[config.mk]
export PLATFORM = ihp-sg13g2
export DESIGN_NAME = dmem_arbiter_flat
export DESIGN_NICKNAME = d
export VERILOG_FILES = /design/src/rtl/dmem_arbiter_pkg.sv /design/src/rtl/dmem_arbiter_if.sv /design/src/rtl/dmem_arbiter_rr_grant2.sv /design/src/rtl/dmem_arbiter.sv /design/src/flat_wrapper.sv
export SDC_FILE = /design/constraint.sdc
export NUM_CORES = 1
export LEC_CHECK = 0
export BUFFER_PORTS_ARGS = -buffer_cell sg13g2_buf_2
export CORE_MARGIN = 17
export CORE_UTILIZATION = 35
export CTS_CLUSTER_DIAMETER = 60
export DETAILED_ROUTE_END_ITERATION = 16
export SLEW_MARGIN = 20
export SYNTH_ARGS = -nofsm -noshare
export SYNTH_HDL_FRONTEND = slang
export SYNTH_SLANG_ARGS = --single-unit
[constraint.sdc]
create_clock -name clk -period 2.3 [get_ports clk]
set_input_delay 0.575 -clock clk [delete_from_list [all_inputs] [get_ports clk]]
set_output_delay 0.575 -clock clk [all_outputs]
set_load 0.02 [all_outputs]
[src/rtl/dmem_arbiter_pkg.sv]
// Shared types and constants for the data-memory arbiter.
package dmem_arbiter_pkg;

  localparam int unsigned AW = 17;
  localparam int unsigned DW = 24;

  localparam int unsigned PORT0 = 0;
  localparam int unsigned PORT1 = 1;

  typedef enum logic [1:0] {
    OWN_IDLE = 2'd0,
    OWN0     = 2'd1,
    OWN1     = 2'd2
  } owner_t;

endpackage

[src/rtl/dmem_arbiter_if.sv]
// Requester, read-return and memory-side signals of the data-memory arbiter.
interface dmem_arbiter_if;
  import dmem_arbiter_pkg::*;

  logic          req0, we0, lock0, gnt0, rvalid0;
  logic [AW-1:0] addr0;
  logic [DW-1:0] wdata0;
  logic          req1, we1, lock1, gnt1, rvalid1;
  logic [AW-1:0] addr1;
  logic [DW-1:0] wdata1;
  logic          cpu_stall;
  logic [DW-1:0] rdata;
  logic [AW-1:0] mem_addr;
  logic [DW-1:0] mem_wdata;
  logic          mem_we;
  logic [DW-1:0] mem_rdata;

  modport slave (
    input  req0, we0, addr0, wdata0, lock0,
    input  req1, we1, addr1, wdata1, lock1,
    input  mem_rdata,
    output gnt0, rvalid0, gnt1, rvalid1, cpu_stall, rdata,
    output mem_addr, mem_wdata, mem_we
  );

  modport master (
    output req0, we0, addr0, wdata0, lock0,
    output req1, we1, addr1, wdata1, lock1,
    output mem_rdata,
    input  gnt0, rvalid0, gnt1, rvalid1, cpu_stall, rdata,
    input  mem_addr, mem_wdata, mem_we
  );

endinterface

[src/rtl/dmem_arbiter_rr_grant2.sv]
// Combinational two-way round-robin grant selector with bounded owner lock.
module dmem_arbiter_rr_grant2
  import dmem_arbiter_pkg::*;
#(
  parameter int unsigned MAX_BURST = 4,
  parameter int unsigned CW        = $clog2(MAX_BURST) + 1
) (
  input  logic [1:0]    req,
  input  logic          owner_lock,
  input  owner_t        owner,
  input  logic          last,
  input  logic [CW-1:0] burst_cnt,
  output logic [1:0]    gnt
);

  logic hold_owner;

  // Owner keeps the memory under contention only while its lock is up and the burst budget remains.
  assign hold_owner = (owner != OWN_IDLE) && owner_lock && (burst_cnt < CW'(MAX_BURST));

  always_comb begin
    gnt = 2'b00;
    unique case (req)
      2'b01:   gnt = 2'b01;
      2'b10:   gnt = 2'b10;
      2'b11: begin
        if (hold_owner) gnt = (owner == OWN1) ? 2'b10 : 2'b01;
        else            gnt = last ? 2'b01 : 2'b10;
      end
      default: gnt = 2'b00;
    endcase
  end

endmodule

[src/rtl/dmem_arbiter.sv]
// Shares the data memory between the CPU port (0) and the debug/loader port (1).
module dmem_arbiter
  import dmem_arbiter_pkg::*;
#(
  parameter int unsigned MAX_BURST = 4
) (
  input  logic           clk,
  input  logic           rst,
  dmem_arbiter_if.slave  bus
);

  localparam int unsigned CW = $clog2(MAX_BURST) + 1;

  owner_t        owner_q, owner_d;
  logic          last_q, last_d;
  logic [CW-1:0] cnt_q, cnt_d;
  logic [AW-1:0] addr_q, addr_d;
  logic [DW-1:0] wdata_q, wdata_d;
  logic [DW-1:0] rdata_q, rdata_d;
  logic          rvalid0_q, rvalid0_d;
  logic          rvalid1_q, rvalid1_d;
  logic          we_c;
  logic          owner_lock;
  logic [1:0]    sel_gnt, gnt;

  function automatic logic [CW-1:0] cnt_inc(input logic [CW-1:0] c);
    return (c == CW'(MAX_BURST)) ? c : c + CW'(1);
  endfunction

  // Only the current owner's lock matters; a non-owner lock is ignored.
  always_comb begin
    owner_lock = 1'b0;
    unique case (owner_q)
      OWN0:    owner_lock = bus.lock0;
      OWN1:    owner_lock = bus.lock1;
      default: owner_lock = 1'b0;
    endcase
  end

  dmem_arbiter_rr_grant2 #(
    .MAX_BURST (MAX_BURST),
    .CW        (CW)
  ) u_sel (
    .req        ({bus.req1, bus.req0}),
    .owner_lock (owner_lock),
    .owner      (owner_q),
    .last       (last_q),
    .burst_cnt  (cnt_q),
    .gnt        (sel_gnt)
  );

  // No access may happen while reset is held, including a write in the reset cycle.
  assign gnt = rst ? sel_gnt : 2'b00;

  always_comb begin
    owner_d   = owner_q;
    last_d    = last_q;
    cnt_d     = cnt_q;
    addr_d    = addr_q;
    wdata_d   = wdata_q;
    rdata_d   = rdata_q;
    rvalid0_d = 1'b0;
    rvalid1_d = 1'b0;
    we_c      = 1'b0;
    if (gnt[PORT1]) begin
      addr_d    = bus.addr1;
      wdata_d   = bus.wdata1;
      we_c      = bus.we1;
      rvalid1_d = ~bus.we1;
      owner_d   = OWN1;
      last_d    = 1'b1;
      cnt_d     = (owner_q == OWN1) ? cnt_inc(cnt_q) : CW'(1);
    end else if (gnt[PORT0]) begin
      addr_d    = bus.addr0;
      wdata_d   = bus.wdata0;
      we_c      = bus.we0;
      rvalid0_d = ~bus.we0;
      owner_d   = OWN0;
      last_d    = 1'b0;
      cnt_d     = (owner_q == OWN0) ? cnt_inc(cnt_q) : CW'(1);
    end else begin
      owner_d = OWN_IDLE;
      cnt_d   = '0;
    end
    if (rvalid0_d || rvalid1_d) rdata_d = bus.mem_rdata;
  end

  always_ff @(posedge clk or negedge rst) begin
    if (!rst) begin
      owner_q   <= OWN_IDLE;
      last_q    <= 1'b1;
      cnt_q     <= '0;
      addr_q    <= '0;
      wdata_q   <= '0;
      rdata_q   <= '0;
      rvalid0_q <= 1'b0;
      rvalid1_q <= 1'b0;
    end else begin
      owner_q   <= owner_d;
      last_q    <= last_d;
      cnt_q     <= cnt_d;
      addr_q    <= addr_d;
      wdata_q   <= wdata_d;
      rdata_q   <= rdata_d;
      rvalid0_q <= rvalid0_d;
      rvalid1_q <= rvalid1_d;
    end
  end

  // Memory address/data follow the granted port and otherwise hold the last granted values.
  assign bus.mem_addr  = addr_d;
  assign bus.mem_wdata = wdata_d;
  assign bus.mem_we    = we_c;
  assign bus.gnt0      = gnt[PORT0];
  assign bus.gnt1      = gnt[PORT1];
  assign bus.cpu_stall = bus.req0 & ~gnt[PORT0];
  assign bus.rvalid0   = rvalid0_q;
  assign bus.rvalid1   = rvalid1_q;
  assign bus.rdata     = rdata_q;

endmodule

[src/flat_wrapper.sv]
// flat-port wrapper written by rule: the top's interface ports become plain ports
module dmem_arbiter_flat import dmem_arbiter_pkg::*;
#(
  parameter int unsigned MAX_BURST = 4
)
  (clk, rst, bus_req0, bus_we0, bus_addr0, bus_wdata0, bus_lock0, bus_req1, bus_we1, bus_addr1, bus_wdata1, bus_lock1, bus_mem_rdata, bus_gnt0, bus_rvalid0, bus_gnt1, bus_rvalid1, bus_cpu_stall, bus_rdata, bus_mem_addr, bus_mem_wdata, bus_mem_we);
  dmem_arbiter_if bus_i ();
  input  logic clk;
  input  logic rst;
  input wire logic [$bits(bus_i.req0)-1:0] bus_req0;
  input wire logic [$bits(bus_i.we0)-1:0] bus_we0;
  input wire logic [$bits(bus_i.addr0)-1:0] bus_addr0;
  input wire logic [$bits(bus_i.wdata0)-1:0] bus_wdata0;
  input wire logic [$bits(bus_i.lock0)-1:0] bus_lock0;
  input wire logic [$bits(bus_i.req1)-1:0] bus_req1;
  input wire logic [$bits(bus_i.we1)-1:0] bus_we1;
  input wire logic [$bits(bus_i.addr1)-1:0] bus_addr1;
  input wire logic [$bits(bus_i.wdata1)-1:0] bus_wdata1;
  input wire logic [$bits(bus_i.lock1)-1:0] bus_lock1;
  input wire logic [$bits(bus_i.mem_rdata)-1:0] bus_mem_rdata;
  output wire logic [$bits(bus_i.gnt0)-1:0] bus_gnt0;
  output wire logic [$bits(bus_i.rvalid0)-1:0] bus_rvalid0;
  output wire logic [$bits(bus_i.gnt1)-1:0] bus_gnt1;
  output wire logic [$bits(bus_i.rvalid1)-1:0] bus_rvalid1;
  output wire logic [$bits(bus_i.cpu_stall)-1:0] bus_cpu_stall;
  output wire logic [$bits(bus_i.rdata)-1:0] bus_rdata;
  output wire logic [$bits(bus_i.mem_addr)-1:0] bus_mem_addr;
  output wire logic [$bits(bus_i.mem_wdata)-1:0] bus_mem_wdata;
  output wire logic [$bits(bus_i.mem_we)-1:0] bus_mem_we;
  assign bus_i.req0 = bus_req0;
  assign bus_i.we0 = bus_we0;
  assign bus_i.addr0 = bus_addr0;
  assign bus_i.wdata0 = bus_wdata0;
  assign bus_i.lock0 = bus_lock0;
  assign bus_i.req1 = bus_req1;
  assign bus_i.we1 = bus_we1;
  assign bus_i.addr1 = bus_addr1;
  assign bus_i.wdata1 = bus_wdata1;
  assign bus_i.lock1 = bus_lock1;
  assign bus_i.mem_rdata = bus_mem_rdata;
  assign bus_gnt0 = bus_i.gnt0;
  assign bus_rvalid0 = bus_i.rvalid0;
  assign bus_gnt1 = bus_i.gnt1;
  assign bus_rvalid1 = bus_i.rvalid1;
  assign bus_cpu_stall = bus_i.cpu_stall;
  assign bus_rdata = bus_i.rdata;
  assign bus_mem_addr = bus_i.mem_addr;
  assign bus_mem_wdata = bus_i.mem_wdata;
  assign bus_mem_we = bus_i.mem_we;
  dmem_arbiter #(.MAX_BURST(MAX_BURST)) u_core (.clk(clk), .rst(rst), .bus(bus_i));
endmodule
Yosys cells after proc, flatten, opt, wreduce, memory -nomap -nowiden:

Index checks and enable logic that the tools add are counted.

* flip-flop bits (word level): 73
* input port bits: 114
* word-level logic and storage cells: 49

* add/sub/neg operators: 1
* $lt $le $gt $ge: 1
* equality and inequality tests: 6
* mux-type cells: 24
* bitwise operators: 4
* reduce and logical (&&, ||, !) cells: 5

Operators by type and width (number)
* 2-to-1 mux 24 bit: 2
* 2-to-1 mux 17 bit: 2
* 2-to-1 mux 3 bit: 5
* 2-to-1 mux 2 bit: 5
* 2-to-1 mux 1 bit: 8
* == test 2 bit (second input constant): 3
* case mux 2 bit (3 select lines): 1
* == test 2 x 1 -> 1 bit (second input constant): 2
* nonzero test 2 bit: 2
* adder 3 x 1 -> 3 bit (second input constant): 1
* == test 3 bit (second input constant): 1
* < comparator 3 bit (second input constant): 1
* NOT 1 bit: 3
* logical AND 1 bit: 2
* case mux 1 bit (2 select lines): 1
* bitwise AND 1 bit: 1
* logical OR 1 bit: 1

Logic depth before layout (Yosys ltp):

Gate-level depths: netlist (run 1).

* depth in word-level cells: 10
* gate-level depth with buffers: 9

Cells and area by module:

From an unflattened synthesis (run 1), not the netlist that was laid out.

* cells, all modules: 328
* area, all modules: 6187.3 µm²

Modules (own cells, without submodules)
* dmem_arbiter: instances 1, cells an instance 321, area each 6118.3 µm², seq. area each 3576.2 µm²
* dmem_arbiter_rr_grant2: instances 1, cells an instance 7, area each 68.9 µm², seq. area each 0.0 µm²

Worst setup path before layout (run 1):

OpenSTA, ideal clock, no wires.

* path type: in2out
* start: input port bus_lock0
* end: output port bus_mem_wdata[16]
* data arrival time: 1.456 ns
* data required time: 1.725 ns
* setup slack: 0.269 ns
* cell stages on the path: 8
* path buffers: 2
* path through: nor2b_1 > a21oi_1 > a21o_1 > buf_8 > inv_8 > buf_4 > mux2_1 > mux2_1

* cells in the longest elaborated chain, start to end: 8

RTL lines
* start, declared: RTL line flat_wrapper.sv:14 `input wire logic [$bits(bus_i.lock0)-1:0] bus_lock0;`
* case mux 1 bit (2 select lines): RTL line dmem_arbiter.sv:33 `unique case (owner_q)`
* logical AND 1 bit (2 in a row): RTL line dmem_arbiter_rr_grant2.sv:19 `assign hold_owner = (owner != OWN_IDLE) && owner_lock && (burst_cnt < CW'(MAX_BURST));`
* 2-to-1 mux 2 bit: RTL line dmem_arbiter_rr_grant2.sv:27 `if (hold_owner) gnt = (owner == OWN1) ? 2'b10 : 2'b01;`
* case mux 2 bit (3 select lines): RTL line dmem_arbiter_rr_grant2.sv:23 `unique case (req)`
* 2-to-1 mux 2 bit: RTL line dmem_arbiter.sv:53 `assign gnt = rst ? sel_gnt : 2'b00;`
* via bus_gnt0: RTL line flat_wrapper.sv:21 `output wire logic [$bits(bus_i.gnt0)-1:0] bus_gnt0;`
* 2-to-1 mux 24 bit: RTL line dmem_arbiter.sv:73 `end else if (gnt[PORT0]) begin`
* 2-to-1 mux 24 bit: RTL line dmem_arbiter.sv:65 `if (gnt[PORT1]) begin`
* end, declared: RTL line flat_wrapper.sv:28 `output wire logic [$bits(bus_i.mem_wdata)-1:0] bus_mem_wdata;`

The timed path passes the listed nets, and every way through them passes these cells.

Final worst setup path (run 1):

* start: input port bus_lock0
* end: output port bus_mem_wdata[9]

* cells in the longest elaborated chain, start to end: 8

RTL lines (RTL line)
* case mux 1 bit (2 select lines) (*): dmem_arbiter.sv:33
* logical AND 1 bit (*) (2 in a row): dmem_arbiter_rr_grant2.sv:19
* 2-to-1 mux 2 bit (*): dmem_arbiter_rr_grant2.sv:27
* case mux 2 bit (3 select lines) (*): dmem_arbiter_rr_grant2.sv:23
* 2-to-1 mux 2 bit (*): dmem_arbiter.sv:53
* 2-to-1 mux 24 bit: dmem_arbiter.sv:73
* 2-to-1 mux 24 bit (*): dmem_arbiter.sv:65

Mark *: on every way between the ends. The rest lies on a longest branch, timed or not.

==> results by group, run 1 <==
Placed design
  – Worst Setup Slack post-DPL: 0.0301 ns
  – Area post-placement: roughly 7800 um^2
  – Count of buffers inserted at the top-level ports: 184
  – Cell Count Post-Placement: 433
  – Half-perimeter wire length after placement: 11800 um
  – GP Congestion: 0.549

Synth
  – Unique cell type count in the Yosys netlist: 21
  – Netlist area before placement: 6090 um^2
  – Sequential fraction of the synthesis area: 0.587
  – Main area contributors after synthesis: dfrbpq_1 59%, mux2_1 32%, buf_16 1.5%, buf_4 0.95%, a21o_1 0.83%
  – Synthesized flop and latch total: 73
  – Number of nets in the synthesized netlist: 343
  – Warnings, synthesis: 1
  – Portion of synthesized cell area occupied by the leading cell type: 0.587
  – Synth Area per Inst: ~27 um^2
  – Gate Count Post-Synth: 229
  – Dominant cell type by area after synthesis: dfrbpq_1

Critical path
  – Critical path's most frequent cell: buf_2
  – Critical R2R Launch: u_core.owner_q[0]
  – Critical-path cell list: buf_2, nor2b_1, a21oi_1, a21o_1, inv_8, buf_8, buf_2, mux2_1, mux2_1, buf_2
  – Buffers and inverters on the worst path: 5
  – Highest net fanout along the worst path: 8
  – Required time at the endpoint of the critical path: ~1.7 ns
  – Cell count of the worst reg-to-reg path: 8
  – Setup crit end: bus_mem_wdata[9]
  – Flop2flop setup slack: 0.76 ns
  – Kind of cell with the highest combined delay on the critical path: buffers and inverters
  – Master of the slowest instance on the critical path: a21o_1
  – Crit path launch: bus_lock0
  – Worst Path Class, Setup: in2out
  – Crit path capture type: output pin
  – Terminus of the critical flop-to-flop path: u_core.bus.rdata[2]
  – CP Depth: 10
  – Critical Path Source Type: primary input
  – Worst Path Arrival: 1.65 ns
  – Largest stage delay on the critical path: 0.18 ns

Global route
  – Largest net degree at the start of global routing: 17
  – GRT Util Overall: 0.0707
  – Number of global-route vias before repair: 2856
  – Number of antenna violations at the first check in global routing: 0
  – Global-route wire length before repair: 21100 um
  – Total congestion overflow: 0

STA
  – Max-fanout violation count: 1
  – Final number of max-transition violations: 0
  – Unrepaired setup endpoints after global routing: yes
  – Final hold slack: 0.316 ns
  – Fin crit share: 0.967
  – Max Clock Skew: approximately 0.0035 ns
  – Actual transition at the worst max-transition pin: 0.239 ns
  – Peak Freq: 0.450 GHz
  – Worst Setup Slack, final: 0.0768 ns
  – Worst-case headroom to the max-slew limit: 0.905
  – Final number of setup-violating endpoints: 0
  – Shortest period the worst path allows: 2.22 ns
  – Final Hold Viols: 0

Routing
  – Router iterations before antenna repair: 4
  – Per-cell routed wire length: 31.3 um
  – Total Routed Length: approximately 14000 um
  – Routed wire length on Metal3: 6350 um
  – Antenna-violating nets left: 0
  – Length of routed wiring on Metal2: between 7000 and 8000 um
  – Total length of routed Metal4 wires: 52 um
  – Final routed DRC violation total: 0
  – Drt initial violations: 76
  – Total via count after detailed routing: around 2500
  – Detailed-route vias per instance: 5.37

Layout
  – Final net count: 566
  – Layout area overhead: 35.4%
  – Post-Route Utilization: 0.488
  – Post-route insts no fill: 457
  – Fillers: 968
  – Commonest cells after routing, fill and taps aside: 195 x buf_2, 106 x mux2_1, 73 x dfrbpq_1
  – Most common library cell in the layout ignoring fill and taps: buf_2
  – Ratio of cells with drive above 1 in the final layout: 0.475
  – Post-route cell area: approximately 8200 um^2
  – Diodes inserted: 0

Die
  – Taps Inserted: 0
  – Initial cell density of the core: 0.360
  – Top-Level Pins: 185
  – Die outline height: 166 um
  – Die X-Extent: between 150 and 200 um
  – Cell row count: 34
  – Die Footprint: between 20000 and 30000 um^2
  – Core outline area: 16900 um^2

Clock tree
  – Post-CTS Setup Bufs: 0
  – Total clock buffers created by CTS: 17
  – Number of clock sinks: 73
  – Clock tree from TritonCTS: done
  – Cell chosen for the clock root: buf_4
  – Level count of the clock H-tree: 4
  – Clk pin slew, worst setup/hold paths: 0.03 ns
  – Number of buffers on the longest clock path: 2
  – CTS Hold Buffers Added: 0
  – Cts repair resizes: 0
  – Worst skew pair latency: 0.33 ns

Power and ir drop
  – Part of the power in the clock network: 0.229
  – Maximum ir drop on the vdd rail: 4.37 mV
  – Switching power share of the total: 0.214
  – Gate power share: 0.222
  – Leak: around 600 nW
  – Internal: 3.05 mW
  – PwrDens: 470 nW/um^2
  – Sequential group share of total power: 0.549
  – Power spent charging and discharging nets: 0.830 mW

Flow run
  – Reported max-cap violation count: 0

Min path
  – Hold Crit Depth: 1
  – Hold crit path type: reg2reg

Outcome
  – Violated checks: fanout limit
  – Status: finished with violations
-- power by group through the flow --
stage	sequential (mW)	clock, mW	combinational [mW]
after floorplan	2.19	0	0.462
after global placement	2.14	0	0.861
after global routing	2.15	0.974	0.923
after CTS	2.13	0.913	0.875
final	2.13	0.888	0.862
after detailed placement	2.14	0	0.872
-- synth_stat cells --
master and number:
dfrbpq_1 73, inv_8 1, buf_4 4, nand2_1 4, buf_16 2, nor2b_2 1, a21o_1 4, nor2_1 4
xnor2_1 1, nand2b_1 1, or2_1 1, a21oi_1 5, xor2_1 1, nor2b_1 3, o21ai_1 2, inv_1 6
buf_8 2, mux2_1 106, a22oi_1 1, a221oi_1 2, buf_2 5
-- stage by stage --
stage                     total power [mW]   TNS [ns]
after floorplan                       2.65          0
after global placement                3.00          0
after detailed placement              3.02          0
after CTS                             3.92          0
after global routing                  4.04  -0.000158
final                                 3.88          0
-- sequential cells by signal, summed over array words and instances, names as in the netlist --
register / count
u_core.bus.rdata: 24
u_core.wdata_q: 24
u_core.addr_q: 17
u_core.cnt_q: 3
u_core.owner_q: 2
u_core.bus.rvalid0: 1
u_core.bus.rvalid1: 1
u_core.last_q: 1
-- layer usage --
metal / GRT usage / vias up / part of all wire
Metal5: 0 / - / 0
Metal4: 0 / 0 / 0.0036
Metal1: - / 1324 / -
Metal2: 0.179 / 1121 / 0.55
Metal3: 0.112 / 10 / 0.44
-- area by class of cell --
class | count | area, um^2 | area share
Clock inverter | 7 | 38.1 | 0.00462
Inverter | 7 | 50.8 | 0.00616
Multi-Input combinational cell | 136 | 2230 | 0.270
Clock buffer | 17 | 392 | 0.0475
Timing Repair Buffer | 217 | 1960 | 0.238
Sequential cell | 73 | 3580 | 0.434
-- kinds of logic (layout without fill, tap and decap cells) --
group	after synthesis	in the layout	synth area share
DFF	73	73	0.587
xor gates and xnor gates	2	2	0.00477
buffers and inverters	20	248	0.0480
and+or+nand+nor	14	14	0.0191
AOI/OAI and AO/OA	14	14	0.0253
muxes	106	106	0.316
-- worst min-delay path by stage --
| stage | to | slack (ns) | startpoint |
|---|---|---|---|
| 3_3_place_gp | u_core.bus.rdata[0] | 0.31 | u_core.bus.rdata[0] |
| 5_1_grt | u_core.bus.rdata[19] | 0.33 | u_core.bus.rdata[19] |
| 6_report | u_core.bus.rdata[23] | 0.32 | u_core.bus.rdata[23] |
| 2_1_floorplan | u_core.last_q | 0.29 | u_core.last_q |
| 3_5_place_dp | u_core.bus.rdata[5] | 0.31 | u_core.bus.rdata[5] |
| 4_1_cts | u_core.bus.rdata[23] | 0.32 | u_core.bus.rdata[23] |
No activity file was read; power rests on OpenSTA's default activity.
==> run 2: changes to the inputs <==
==> constraint.sdc (replaced) <==
create_clock -name clk -period 2.65 [get_ports clk]
set_input_delay 0.6625 -clock clk [delete_from_list [all_inputs] [get_ports clk]]
set_output_delay 0.6625 -clock clk [all_outputs]
set_load 0.02 [all_outputs]
==> run 2 against run 1 <==
Net effect:
- worst hold slack worse by 0.0011 ns
- combinational power is 14% lower
- sequential share of layout area hardly changed
- first-iteration DRC count is 12% higher
- register-to-register slack better by 0.31 ns
- the flow still finishes with violations (fanout limit)
- largest cell class unchanged
- flip-flop and latch count stayed put
- core utilization hardly changed
- design area hardly changed
- die area stayed put
==> results by group, run 2 (synthesis results as in run 1) <==
Global route
  – Total congestion overflow: 0 (unchanged)
  – GRT Util Overall: 0.0705 (-0.000178)
  – Number of global-route vias before repair: 2905 (+1.7%)
  – Largest net degree at the start of global routing: 17 (unchanged)
  – Number of antenna violations at the first check in global routing: 0 (unchanged)
  – Global-route wire length before repair: 21400 um (+1.1%)

Power and ir drop
  – Internal: 2.64 mW (-13%)
  – Tot Pwr: 3.37 mW (-13%)
  – Switching power share of the total: 0.216 (+0.00141)
  – PwrDens: 409 nW/um^2 (-13%)
  – Power spent charging and discharging nets: 0.727 mW (-13%)
  – Gate power share: 0.221 (about the same)
  – Part of the power in the clock network: 0.231 (+0.002)
  – Leak: 602 nW (+0.42%)
  – Maximum ir drop on the vdd rail: 4.73 mV (+8.4%)
  – Sequential group share of total power: 0.548 (about the same)

Critical path
  – Buffers and inverters on the worst path: 5 (unchanged)
  – Worst Path Arrival: 1.79 ns (+0.14 ns)
  – Required time at the endpoint of the critical path: 1.99 ns (+0.26 ns)
  – Crit path capture type: output pin
  – Critical Path Source Type: primary input
  – Master of the slowest instance on the critical path: a21o_1
  – Kind of cell with the highest combined delay on the critical path: buffers and inverters
  – Largest stage delay on the critical path: 0.19 ns (about the same)
  – Critical path's most frequent cell: buf_2
  – Highest net fanout along the worst path: 8 (unchanged)
  – Worst Path Class, Setup: in2out
  – Critical-path cell list: buf_2, nor2b_1, a21oi_1, a21o_1, inv_8, buf_2, buf_8, mux2_1, mux2_1, buf_2

Routing
  – Total Routed Length: 14400 um (+0.27%)
  – Router iterations before antenna repair: 4 (unchanged)
  – Total via count after detailed routing: 2473 (+0.73%)
  – Detailed-route vias per instance: 5.39 (+0.29%)
  – Drt initial violations: 85 (+12%)
  – Final routed DRC violation total: 0 (unchanged)
  – Per-cell routed wire length: 31.3 um (-0.16%)
  – Antenna-violating nets left: 0 (unchanged)

Clock tree
  – CTS Hold Buffers Added: 0 (unchanged)
  – Total clock buffers created by CTS: 17 (unchanged)
  – Clock tree from TritonCTS: done
  – Worst skew pair latency: 0.33 ns (about the same)
  – Cts repair resizes: 0 (unchanged)
  – Number of buffers on the longest clock path: 2 (unchanged)
  – Cell chosen for the clock root: buf_4
  – Number of clock sinks: 73 (unchanged)
  – Clk pin slew, worst setup/hold paths: 0.03 ns (about the same)
  – Level count of the clock H-tree: 4 (unchanged)
  – Post-CTS Setup Bufs: 0 (unchanged)

STA
  – Final number of max-transition violations: 0 (unchanged)
  – Peak Freq: 0.408 GHz
  – Setup TNS: 0 ns (unchanged)
  – Unrepaired setup endpoints after global routing: no
  – Final number of setup-violating endpoints: 0 (unchanged)
  – Max-fanout violation count: 1 (unchanged)
  – Final Hold Viols: 0 (unchanged)
  – Worst-case headroom to the max-slew limit: 0.902 (-0.00280)
  – Actual transition at the worst max-transition pin: 0.246 ns (+0.00701 ns)
  – Max Clock Skew: 0.00563 ns (+0.00215 ns)
  – Shortest period the worst path allows: 2.45 ns
  – Fin crit share: 0.924

Outcome
  – Status: finished with violations
  – Violated checks: fanout limit

Layout
  – Most common library cell in the layout ignoring fill and taps: buf_2
  – Commonest cells after routing, fill and taps aside: 187 x buf_2, 106 x mux2_1, 73 x dfrbpq_1
  – Final net count: 568 (+0.35%)
  – Layout area overhead: 35.4% (about the same)
  – Post-Route Utilization: 0.488 (about the same)
  – Ratio of cells with drive above 1 in the final layout: 0.455 (-0.0195)
  – Diodes inserted: 0 (unchanged)
  – Fillers: 956 (-1.2%)
  – Post-route cell area: 8250 um^2 (about the same)

Die
  – Core outline area: 16900 um^2 (unchanged)
  – Die outline height: 166 um (unchanged)
  – Taps Inserted: 0 (unchanged)
  – Die Footprint: 27500 um^2 (unchanged)
  – Cell row count: 34 (unchanged)
  – Initial cell density of the core: 0.360 (unchanged)
  – Die X-Extent: 166 um (unchanged)
  – Top-Level Pins: 185 (unchanged)

Placed design
  – Area post-placement: 7820 um^2 (+0.14%)
  – Half-perimeter wire length after placement: 11700 um (-0.90%)
  – Count of buffers inserted at the top-level ports: 184 (unchanged)
  – GP Congestion: 0.554 (+0.93%)

Flow run
  – Reported max-cap violation count: 0 (unchanged)

Min path
  – Hold crit path type: reg2reg
==> run 2: path summary, 6_finish.rpt <==
| path | start | end | slack [ns] | depth (start not counted) |
|---|---|---|---|---|
| max | bus_lock0 | bus_mem_addr[16] | 0.20 | 10 |
| min | u_core.bus.rdata[21] | u_core.bus.rdata[21] | 0.32 | 1 |
| max reg2reg | u_core.owner_q[0] | u_core.bus.rdata[14] | 1.07 | 8 |
| min reg2reg | u_core.bus.rdata[21] | u_core.bus.rdata[21] | 0.32 | 1 |
| max in group asynchronous | rst | u_core.wdata_q[7] | 1.21 | 5 |
| min in group asynchronous | rst | u_core.bus.rdata[22] | 0.57 | 1 |
==> run 2: routing by layer <==
layer | global-route usage | wire (um) | up-vias
Metal5 | 0 | 0 | -
Metal4 | 0 | 47 | 0
Metal3 | 0.113 | 6340 | 13
Metal2 | 0.177 | 7970 | 1131
Metal1 | - | - | 1329
==> run 2: metrics by stage <==
stage          cells  worst slack (ns)  hold slack (ns)
5_1_grt          459            0.0895            0.329
3_5_place_dp     435             0.188            0.310
6_report         459             0.201            0.315
3_3_place_gp     435             0.200            0.308
2_1_floorplan    229             0.444            0.292
4_1_cts          459             0.187            0.319
==> run 2: layout make-up <==
class | count | area, um^2 | area share
clock buffers | 17 | 392 | 0.0475
clock inverters | 7 | 38.1 | 0.00462
multi-input cells | 136 | 2220 | 0.269
flip-flops and latches | 73 | 3580 | 0.434
repair buffers | 219 | 1970 | 0.239
inverters | 7 | 50.8 | 0.00616
==> run 2: power groups by stage <==
stage          sequential [mW]  combinational (mW)  clock (mW)
2_1_floorplan             1.90               0.401           0
3_5_place_dp              1.86               0.756           0
3_3_place_gp              1.86               0.745           0
6_report                  1.85               0.745       0.777
4_1_cts                   1.85               0.759       0.798
5_1_grt                   1.86               0.803       0.847
